<file path="config.mk">
export PLATFORM = asap7
export DESIGN_NAME = dispatch_ctrl
export DESIGN_NICKNAME = d
export VERILOG_FILES = /design/src/rtl/dispatch_ctrl_pkg.sv /design/src/rtl/dispatch_ctrl_credit_ctr.sv /design/src/rtl/dispatch_ctrl.sv
export SDC_FILE = /design/constraint.sdc
export NUM_CORES = 1
export LEC_CHECK = 0
export CORE_MARGIN = 1
export CORE_UTILIZATION = 50
export CORNER = BC
export CTS_BUF_LIST = BUFx8_ASAP7_75t_R BUFx16f_ASAP7_75t_R
export DETAILED_ROUTE_END_ITERATION = 10
export DONT_BUFFER_PORTS = 1
export PLACE_DENSITY_LB_ADDON = 0.1
export SYNTH_ARGS = -nofsm -noshare
export SYNTH_HDL_FRONTEND = slang
export SYNTH_SLANG_ARGS = --single-unit
</file>
<file path="constraint.sdc">
# times in ps, capacitances in fF
create_clock -name clock -period 850 [get_ports clock]
set_clock_uncertainty 20 [all_clocks]
set_input_delay 170 -clock clock [delete_from_list [all_inputs] [get_ports clock]]
set_output_delay 170 -clock clock [all_outputs]
set_load 2 [all_outputs]
</file>
<file path="src/rtl/dispatch_ctrl_pkg.sv">
// dispatch_ctrl_pkg: system size defines and shared control-state type
`ifndef SYS_DEFS_VH
`define SYS_DEFS_VH
`define ROB_SIZE 16
`define RS_SIZE 8
`define FL_SIZE 32
`endif

package dispatch_ctrl_pkg;
    typedef enum logic [1:0] {
        RUN     = 2'd0,
        FLUSH   = 2'd1,
        RECOVER = 2'd2
    } ctrl_state_e;
endpackage

</file>
<file path="src/rtl/dispatch_ctrl_credit_ctr.sv">
// credit_ctr: saturating up/down credit counter with snapshot load and overflow flag
module credit_ctr #(
    parameter int SIZE = 16,
    localparam int W = $clog2(SIZE) + 1
) (
    input  logic         clock,
    input  logic         reset,
    input  logic         en,
    input  logic         inc,
    input  logic         dec,
    input  logic         load,
    input  logic [W-1:0] load_val,
    output logic [W-1:0] count,
    output logic         ovf
);
    localparam logic [W-1:0] MAX = W'(SIZE);

    assign ovf = load ? (load_val > MAX) : (en & inc & !dec & (count == MAX));

    // load wins over counting; a lone release at full credit is held at MAX
    always_ff @(posedge clock or negedge reset)
        if (!reset)
            count <= MAX;
        else if (load)
            count <= (load_val > MAX) ? MAX : load_val;
        else if (en)
            count <= (inc & !dec) ? ((count == MAX) ? count : count + 1'b1) :
                     (dec & !inc) ? count - 1'b1 : count;
endmodule

</file>
<file path="src/rtl/dispatch_ctrl.sv">
// dispatch_ctrl: dispatch hazard detection, credit tracking and mispredict recovery FSM
module dispatch_ctrl
    import dispatch_ctrl_pkg::*;
#(
    parameter int ROB_SIZE = `ROB_SIZE,
    parameter int RS_SIZE = `RS_SIZE,
    parameter int FL_SIZE = `FL_SIZE,
    parameter int FLUSH_CYCLES = 2,
    localparam int ROB_W = $clog2(ROB_SIZE) + 1,
    localparam int RS_W = $clog2(RS_SIZE) + 1,
    localparam int FL_W = $clog2(FL_SIZE) + 1
) (
    input  logic             clock,
    input  logic             reset,
    input  logic             iq_valid,
    input  logic             iq_full,
    input  logic             inst_needs_dest,
    input  logic             rob_retire,
    input  logic             rs_issue,
    input  logic             fl_return,
    input  logic             branch_mispredict,
    input  logic             recover_done,
    input  logic [ROB_W-1:0] rob_free_in,
    input  logic [RS_W-1:0]  rs_free_in,
    input  logic [FL_W-1:0]  fl_free_in,
    output logic             dispatch_no_hazard,
    output logic             fetch_en,
    output logic             branch_incorrect,
    output logic [ROB_W-1:0] rob_free,
    output logic [RS_W-1:0]  rs_free,
    output logic [FL_W-1:0]  fl_free,
    output logic [1:0]       ctrl_state,
    output logic             proto_err
);
    ctrl_state_e state;
    logic [2:0]  flush_cnt;
    logic        run;
    logic        load;
    logic        rob_ovf;
    logic        rs_ovf;
    logic        fl_ovf;

    assign run = (state == RUN);
    assign load = (state == RECOVER) & recover_done & !branch_mispredict;
    assign ctrl_state = state;
    assign dispatch_no_hazard = run & iq_valid & !branch_mispredict & (|rob_free) & (|rs_free) &
                                (!inst_needs_dest | (|fl_free));
    assign fetch_en = run & !iq_full & !branch_mispredict;

    credit_ctr #(.SIZE(ROB_SIZE)) u_rob (
        .clock(clock), .reset(reset), .en(run), .inc(rob_retire), .dec(dispatch_no_hazard),
        .load(load), .load_val(rob_free_in), .count(rob_free), .ovf(rob_ovf)
    );

    credit_ctr #(.SIZE(RS_SIZE)) u_rs (
        .clock(clock), .reset(reset), .en(run), .inc(rs_issue), .dec(dispatch_no_hazard),
        .load(load), .load_val(rs_free_in), .count(rs_free), .ovf(rs_ovf)
    );

    credit_ctr #(.SIZE(FL_SIZE)) u_fl (
        .clock(clock), .reset(reset), .en(run), .inc(fl_return),
        .dec(dispatch_no_hazard & inst_needs_dest),
        .load(load), .load_val(fl_free_in), .count(fl_free), .ovf(fl_ovf)
    );

    // recovery FSM: any mispredict (re)starts FLUSH, FLUSH counts down into RECOVER
    always_ff @(posedge clock or negedge reset)
        if (!reset) begin
            state <= RUN;
            flush_cnt <= '0;
            branch_incorrect <= 1'b0;
        end else begin
            branch_incorrect <= branch_mispredict;
            if (branch_mispredict) begin
                state <= FLUSH;
                flush_cnt <= 3'(FLUSH_CYCLES);
            end else if (state == FLUSH) begin
                flush_cnt <= flush_cnt - 3'd1;
                if (flush_cnt == 3'd1)
                    state <= RECOVER;
            end else if (load) begin
                state <= RUN;
            end
        end

    // sticky error: credit overflow or recover_done outside RECOVER
    always_ff @(posedge clock or negedge reset)
        if (!reset)
            proto_err <= 1'b0;
        else
            proto_err <= proto_err | rob_ovf | rs_ovf | fl_ovf | (recover_done & (state != RECOVER));
endmodule
</file>
==> reports/results.txt, run 1 <==
status - finished clean
CTS tree - done
hold_sp - u_rob.count[2]$_DFFE_PN0P_
ys async rst share - 100%
Syn Inst Count - 205
Hold Crit Class - flop to flop
via count of the first global-routing pass - 1830
Tot GR Track Use - 7.95%
# setup viols final - 0
via/cell ratio - 7.10
M3 wire length - 252 um
Max Cap Violations - 0
Max Slew Vio Count - 0
FMAX - 2.23 GHz
total grt overflow - 0
Clock Latency Late Sink - 35 ps
CP Data Arrival Time - 258 ps
total core area - 49.7 um^2
CTS Sinks - 22
routed vias - 1953
postcts setup bufs - 0
hold path endpoint - u_rob.count[2]$_DFFE_PN0P_
Worst Path Buf+Inv - 2
slowest stage cell, crit path - OR5x1
count leader, synth - INVx1
H-tree level count - 1
Layout fillers - 285
Min Hold Slack - 27.2 ps
Synth-to-Final Area Change - 9.31%
M4 WL - 71 um
Die ar. - 83.6 um^2
DRC violations left - 0
Crit Path Max Fanout - 8
Die X-Extent - 9.15 um
Tot Pwr - 0.000230 W
Port Buffers - 0
Worst Tran Pin Value - 120 ps
Seq/Total Area, Yosys - 32.7%
total CTS buffers - 3
Inst Count DP - 272
Main synth FF type - DFFASRHQNx1
Final min period - 448 ps
count of cell types in the netlist - 33
R2R setup slack - 499 ps
WL per Instance - 1.97 um
Fin. Hold Viols - 0
cts hold-fix bufs - 0
Final #Nets - 255
worst r2r src - u_rob.count[1]$_DFFE_PN0P_
final setup TNS - 0 ps
PwrDens - 8260 nW/um^2
First-pass DRT Iterations - 2
first-pass GRT wire length - 856 um
Startpoint Class - input pin
Ports - 46
CP peak stage delay - 45 ps
DR iter-0 viols - 21
Initial Util - 51.4%
kind of critical path - input pin to output port
FF+latch count, synth - 22
slew margin rel. - 62.5%
Yosys top cell area share - 32.7%
GPL Wtd Cong - 0.558
largest net degree at the start of global routing - 23
Synth top cells by count - 39 x INVx1, 22 x DFFASRHQNx1, 17 x AND3x1, 16 x AO21x1, 11 x AND2x2
area leader, netlist - DFFASRHQNx1
share of cells above drive strength 1 - 23.3%
reg2reg end - u_rob.count[4]$_DFFE_PN1P_
DP HPWL - 430 um
Min-Delay Path Depth - 1
Reg2Reg Depth - 11
Yosys Warn Count - 1
final cycle utilization of the critical path - 52.7%
Area contributors post-synth - DFFASRHQNx1 33%, INVx1 6.7%, AND3x1 5.8%
Final Non-Filler Cells - 275
Die Height - 9.15 um
RSZ-0062 raised after global routing - no
# resized after CTS - 0
CTS max path bufs - 2
Core Rows - 26
final antenna-violating net count - 0
leakage - 14.9 nW
CTS clk-pin slew, worst paths - 12 ps
ant diodes - 0
root buf cell - BUFx8
Required @ worst endpoint - 660 ps
CP endpoint kind - output port
Routed WL - 541 um
CP Cell Sequence - INVx1 > OR5x1 > OR2x2 > INVx2
mean post-synth cell area - 0.125 um^2
Synth Cell Area - 25.5 um^2
M2 Routed Length - 183 um
CP delay by family, top - simple AND/OR/NAND/NOR gates
Worst VDD drop - 1.69 mV
## sequential cells by signal, summed over array words and instances (netlist names)
| name | count |
|---|---|
| u_fl.count | 6 |
| branch_incorrect | 1 |
| flush_cnt | 3 |
| ctrl_state | 2 |
| u_rs.count | 4 |
| proto_err | 1 |
| u_rob.count | 5 |
## metrics by stage
stage / util (%) / worst slack (ps) / cell area, um^2
floorplan: - / 414 / 26.4
global placement: 55.1 / 403 / 27.4
detailed placement: 55.1 / 403 / 27.4
CTS: 56.2 / 402 / 27.9
global route: 56.2 / 398 / 27.9
finish: 56.2 / 402 / 27.9
## worst max path at each step
stage               startpoint            endpoint  depth (start not counted)
floorplan             iq_valid  dispatch_no_hazard                          5
global placement      iq_valid  dispatch_no_hazard                          4
detailed placement    iq_valid  dispatch_no_hazard                          4
CTS                   iq_valid  dispatch_no_hazard                          4
global route          iq_valid  dispatch_no_hazard                          4
finish                iq_valid  dispatch_no_hazard                          4
## routing by layer
layer | GRT usage, % | vias to the layer above
M1 | - | 716
M2 | 16.9 | 1044
M3 | 15.2 | 157
M4 | 3.21 | 34
M5 | 3.65 | 2
M6 | 0 | 0
M7 | 0 | -
## logic make-up after synthesis
logic type	after synthesis	share of synthesized area (%)
simple gates	67	25.1
compound gates	56	23.8
buf+inv	46	9.19
flops	22	32.7
xor+xnor	8	5.03
fa+ha+maj	5	4.00
other cells	1	0.171
## power by group
group	switching [W]	leakage (nW)	internal [W]
registers	0.0000229	2.61	0.0000597
clock network	0.0000123	0.457	0.0000161
logic	0.0000568	11.9	0.0000627
## cell type report
| class | count | area [um^2] | share of cell area [%] |
|---|---|---|---|
| Tap cell | 52 | 1.52 | 5.43 |
| Multi-Input combinational cell | 136 | 14.8 | 53.0 |
| Inverter | 40 | 1.76 | 6.32 |
| Tie cell | 22 | 0.962 | 3.45 |
| Sequential cell | 22 | 8.34 | 29.9 |
| Clock buffer | 3 | 0.525 | 1.88 |
## placed cells by master (no fill, tap or decap), types with 6 or more instances in the layout
cell	n
OA21x2	9
OA211x2	8
INVx1	39
OR3x1	7
XNOR2x2	6
AND3x1	17
OR2x2	6
DFFASRHQNx1	22
AO21x1	16
TIEHIx1	22
AND4x1	7
AND2x2	11
Power figures use the tool's default switching activity.
==> run 2: changes to the inputs <==
==> constraint.sdc (replaced) <==
# times in ps, capacitances in fF
create_clock -name clock -period 440 [get_ports clock]
set_clock_uncertainty 20 [all_clocks]
set_input_delay 88 -clock clock [delete_from_list [all_inputs] [get_ports clock]]
set_output_delay 88 -clock clock [all_outputs]
set_load 2 [all_outputs]
==> reports/results.txt, run 2 (synthesis gave the netlist of run 1 again) <==
CTS tree - done
Required @ worst endpoint - 442 ps
Ports - 46
Hold Crit Class - input pin to asynchronous set/reset pin
CP Launch Point - u_rob.count[0]$_DFFE_PN0P_
Die X-Extent - 9.15 um
Net Switching - 0.000176 W
Inst Count DP - 272
RSZ-0062 raised after global routing - no
Port Buffers - 0
Worst Tran Pin Value - 122 ps
DR iter-0 viols - 26
CTS max path bufs - 2
post-layout util - 56.2%
Layout fillers - 276
Final Non-Filler Cells - 275
DP HPWL - 442 um
Fin. Hold Viols - 0
first-pass GRT wire length - 868 um
Worst VDD drop - 2.45 mV
WL per Instance - 2.01 um
kind of critical path - flop to flop
largest register by flop count - u_fl.count
PwrDens - 15900 nW/um^2
Die ar. - 83.6 um^2
Startpoint Class - flop
max FFs per register - 6
# setup viols final - 0
worst r2r src - u_rob.count[0]$_DFFE_PN0P_
Initial Util - 51.4%
R2R setup slack - 88 ps
biggest regs - u_fl.count (6), u_rob.count (5), u_rs.count (4)
largest net degree at the start of global routing - 23
cts hold-fix bufs - 0
Synth-to-Final Area Change - 9.31%
Core Rows - 26
most common cell after layout, fill and taps aside - INVx1
Crit Path Max Fanout - 8
reg2reg end - u_rob.count[4]$_DFFE_PN1P_
Clock Power Share - 12.2%
# resized after CTS - 0
slew margin rel. - 61.9%
via count of the first global-routing pass - 1843
commonest non-fill, non-tap cells in the layout - 39 x INVx1, 22 x DFFASRHQNx1, 22 x TIEHIx1
total core area - 49.7 um^2
final setup TNS - 0 ps
CTS Sinks - 22
Final #Nets - 255
Routed WL - 552 um
ant diodes - 0
H-tree level count - 1
Clock Latency Late Sink - 34 ps
status - finished clean
Tot GR Track Use - 7.95%
Max Cap Violations - 0
Reg power frac - 35.9%
Reg2Reg Depth - 11
Sw Ratio - 39.7%
final cycle utilization of the critical path - 80.1%
Comb power frac - 52.0%
Max Slew Vio Count - 0
DRC violations left - 0
First-pass DRT Iterations - 3
Int Pwr - 0.000268 W
root buf cell - BUFx8
total grt overflow - 0
postcts setup bufs - 0
CTS clk-pin slew, worst paths - 12 ps
CP endpoint - u_rob.count[4]$_DFFE_PN1P_
final antenna-violating net count - 0
total CTS buffers - 3
GPL Wtd Cong - 0.569
FMAX - 2.84 GHz
Tot Pwr - 0.000444 W
Final min period - 352 ps
pre-CTS WS - 86.6 ps
share of cells above drive strength 1 - 23.3%
post-route worst setup slack - 87.8 ps
Die Height - 9.15 um
leakage - 14.9 nW
routed vias - 1928
via/cell ratio - 7.01
CP endpoint kind - flop
CP Data Arrival Time - 354 ps
==> run 2: layout make-up <==
type	count	area, um^2	area share [%]
multi-input combinational	136	14.8	53.0
tie	22	0.962	3.45
sequential	22	8.34	29.9
clock buffer	3	0.525	1.88
inverter	40	1.76	6.32
tap	52	1.52	5.43
==> run 2: worst max-delay path, cell delays in order, from the launching register on <==
cell and delay, ps:
DFFASRHQNx1 56, AND5x1 27, OR5x1 53, OAI21x1 31, INVx1 15, FAx1 32
AND3x1 22, OA211x2 20, AO21x1 13, XNOR2x2 25, AO221x1 19, INVx1 7
==> run 2: power by group through the flow <==
stage                     Combinational [W]  Clock (W)  Sequential, W
after CTS                          0.000231  0.0000554       0.000159
final                              0.000231  0.0000540       0.000159
after floorplan                    0.000217          0       0.000153
after global routing               0.000240  0.0000572       0.000162
after detailed placement           0.000229          0       0.000161
after global placement             0.000228          0       0.000160
==> run 2: metrics by stage <==
step	cell area, um^2	hold WS, ps
floorplan	26.4	23.6
global placement	27.4	25.7
detailed placement	27.4	26.1
CTS	27.9	9.70
global route	27.9	9.62
finish	27.9	8.97
==> run 2: worst min path at each step <==
stage,from,to,slack (ps),depth (start not counted)
after CTS,reset,u_rob.count[4]$_DFFE_PN1P_,10,0
after global placement,u_rob.count[2]$_DFFE_PN0P_,u_rob.count[2]$_DFFE_PN0P_,26,1
after detailed placement,u_rob.count[2]$_DFFE_PN0P_,u_rob.count[2]$_DFFE_PN0P_,26,1
after floorplan,u_rob.count[2]$_DFFE_PN0P_,u_rob.count[2]$_DFFE_PN0P_,24,1
after global routing,reset,u_rob.count[4]$_DFFE_PN1P_,10,0
final,reset,u_rob.count[4]$_DFFE_PN1P_,9,0
==> run 2: routing by layer <==
layer / wire (um) / up-vias / track usage, %
M1: - / 716 / -
M2: 193 / 1039 / 17.1
M3: 260 / 138 / 15.6
M4: 63 / 35 / 2.78
M5: 34 / 0 / 3.25
M6: 0 / 0 / 0
M7: 0 / - / 0
==> run 3: changes to the inputs <==
--- a/config.mk
+++ b/config.mk
@@ -5,6 +5,7 @@
 export SDC_FILE = /design/constraint.sdc
 export NUM_CORES = 1
 export LEC_CHECK = 0
+export ABC_AREA = 1
 export CORE_MARGIN = 1
 export CORE_UTILIZATION = 50
 export CORNER = BC
==> constraint.sdc (replaced) <==
# times in ps, capacitances in fF
create_clock -name clock -period 300 [get_ports clock]
set_clock_uncertainty 20 [all_clocks]
set_input_delay 60 -clock clock [delete_from_list [all_inputs] [get_ports clock]]
set_output_delay 60 -clock clock [all_outputs]
set_load 2 [all_outputs]
==> reports/results.txt, run 3 <==
CP Data Arrival Time - 297 ps
area leader, netlist - DFFASRHQNx1
Crit Path Max Fanout - 6
Tot Pwr - 0.000920 W
Clock Power Share - 9.4%
Area contributors post-synth - DFFASRHQNx1 29%, INVx1 7.7%, AO21x1 5.7%
largest register by flop count - u_fl.count
CP endpoint kind - flop
Synth top cells by count - 51 x INVx1, 22 x DFFASRHQNx1, 19 x AO21x1, 19 x NOR2x1, 17 x NAND2x1
Routed WL - 554 um
total grt overflow - 0
Core Rows - 27
WL per Instance - 1.63 um
Reg power frac - 23.6%
final antenna-violating net count - 0
post-layout util - 61.9%
Hold Crit Class - input pin to flop
Int Pwr - 0.000508 W
Final #Nets - 317
H-tree level count - 1
DRC violations left - 0
Syn Inst Count - 238
CTS tree - done
biggest regs - u_fl.count (6), u_rob.count (5), u_rs.count (4)
R2R setup slack - 4 ps
PwrDens - 26900 nW/um^2
# setup viols final - 0
Ports - 46
First-pass DRT Iterations - 3
total CTS buffers - 3
Tot GR Track Use - 7.82%
Synth Cell Area - 29.1 um^2
Port Buffers - 0
commonest non-fill, non-tap cells in the layout - 50 x INVx1, 25 x BUFx3, 22 x DFFASRHQNx1, 22 x TIEHIx1
# resized after CTS - 0
FMAX - 3.38 GHz
Worst VDD drop - 4.53 mV
Yosys Warn Count - 1
slew margin rel. - 75.2%
count leader, synth - INVx1
most common cell after layout, fill and taps aside - INVx1
Clock Latency Late Sink - 35 ps
leakage - 18.3 nW
worst r2r src - u_fl.count[3]$_DFFE_PN0P_
kind of critical path - flop to flop
count of cell types in the netlist - 34
Max Cap Violations - 0
Sw Ratio - 44.7%
ant diodes - 0
CP peak stage delay - 53 ps
CTS clk-pin slew, worst paths - 14 ps
hold_sp - branch_mispredict
hold path endpoint - branch_incorrect$_DFF_PN0_
CP Cell Sequence - NAND2x2 > NOR2x2 > NAND2x2 > NAND3x2 > NAND2x1 > INVx2 > FAx1 > INVx1 > FAx1 > XOR2x2 > XOR2x2 > OA21x2 > OAI21x1
RSZ-0062 raised after global routing - yes
Max Slew Vio Count - 0
Final Cell Area - 34.1 um^2
Main synth FF type - DFFASRHQNx1
DR iter-0 viols - 23
FF+latch count, synth - 22
Die X-Extent - 9.63 um
Min-Delay Path Depth - 1
Yosys top cell area share - 28.6%
Net Switching - 0.000412 W
DP HPWL - 453 um
via/cell ratio - 6.01
root buf cell - BUFx8
Initial Util - 52.9%
mean post-synth cell area - 0.122 um^2
routed vias - 2045
total core area - 55.1 um^2
Final min period - 296 ps
DP Area - 33.0 um^2
Reg2Reg Depth - 13
first-pass GRT wire length - 896 um
Die ar. - 92.8 um^2
Synth-to-Final Area Change - 17.1%
Startpoint Class - flop
Worst Tran Pin Value - 79.3 ps
Required @ worst endpoint - 302 ps
Comb power frac - 67.0%
max FFs per register - 6
Fin. Hold Viols - 0
reg2reg end - u_rs.count[3]$_DFFE_PN1P_
slowest stage cell, crit path - DFFASRHQNx1
ys async rst share - 100%
final cycle utilization of the critical path - 98.6%
status - finished clean
Seq/Total Area, Yosys - 28.6%
largest net degree at the start of global routing - 23
via count of the first global-routing pass - 2026
Die Height - 9.63 um
share of cells above drive strength 1 - 28.3%
CTS Sinks - 22
CTS max path bufs - 2
GPL Wtd Cong - 0.560
run 3: stage by stage:
stage	hold slack (ps)	std cells	TNS, ps	worst slack [ps]
floorplan	14.2	259	-10.2	-9.87
global placement	21.0	329	0	5.79
detailed placement	20.4	329	0	2.00
CTS	4.05	335	0	2.08
global route	2.81	340	-11.4	-7.15
finish	3.50	340	0	4.10
run 3: worst max path at each step:
stage / from / end / slack [ps] / cells after the start
detailed placement: iq_valid / u_rs.count[3]$_DFFE_PN1P_ / 2 / 14
global placement: iq_valid / u_rs.count[3]$_DFFE_PN1P_ / 6 / 14
global route: u_rob.count[3]$_DFFE_PN0P_ / u_rs.count[3]$_DFFE_PN1P_ / -7 / 13
finish: u_fl.count[3]$_DFFE_PN0P_ / u_rs.count[3]$_DFFE_PN1P_ / 4 / 13
CTS: u_rob.count[3]$_DFFE_PN0P_ / u_rs.count[3]$_DFFE_PN1P_ / 2 / 13
floorplan: u_rs.count[1]$_DFFE_PN0P_ / u_rob.count[3]$_DFFE_PN0P_ / -10 / 13
run 3: cell type report:
class	instances	area [um^2]
Tie cell	22	0.962
Sequential cell	22	8.34
Timing Repair Buffer	27	2.33
Clock buffer	3	0.525
Tap cell	54	1.57
Inverter	57	2.62
Multi-Input combinational cell	154	17.7
Fill cell	340	21.0
Clock inverter	1	0.0729
run 3: what timing repair did:
item / CTS / global route
hold buffers: 2 / 0
hold endpoints to repair: 23 / 0
setup buffers: 0 / 5
setup endpoints to repair: 0 / 3
run 3: metal layers:
layer	up-vias	wire length, um	share of wire, %	track usage (%)
M2	1094	181	33	15.7
M3	108	282	51	16.7
M5	0	27	4.9	2.13
M6	0	0	0	0
M1	816	-	-	-
M7	-	0	0	0
M4	27	63	11	3.40
run 3: logic make-up after synthesis:
logic type / after synthesis / synth area share (%)
AND/OR/NAND/NOR: 78 / 28.7
AO/OA/AOI/OAI: 64 / 24.7
buffers and inverters: 61 / 10.5
flip-flops: 22 / 28.6
XOR/XNOR: 7 / 3.85
adder cells (fa/ha/maj): 5 / 3.50
other: 1 / 0.150
run 3: worst max-delay path, delay by kind of cell, from the launching register on:
| kind | cells | cell delay, ps |
|---|---|---|
| compound gates | 2 | 26 |
| xor+xnor | 2 | 48 |
| fa+ha+maj | 2 | 35 |
| buf+inv | 2 | 22 |
| flops | 1 | 53 |
| simple gates | 5 | 75 |
run 3: power by group through the flow:
stage / sequential, W / combinational (W) / clock, W
after floorplan: 0.000239 / 0.000500 / 0
final: 0.000217 / 0.000616 / 0.0000861
after CTS: 0.000218 / 0.000611 / 0.0000871
after global placement: 0.000220 / 0.000604 / 0
after detailed placement: 0.000220 / 0.000607 / 0
after global routing: 0.000221 / 0.000647 / 0.0000908
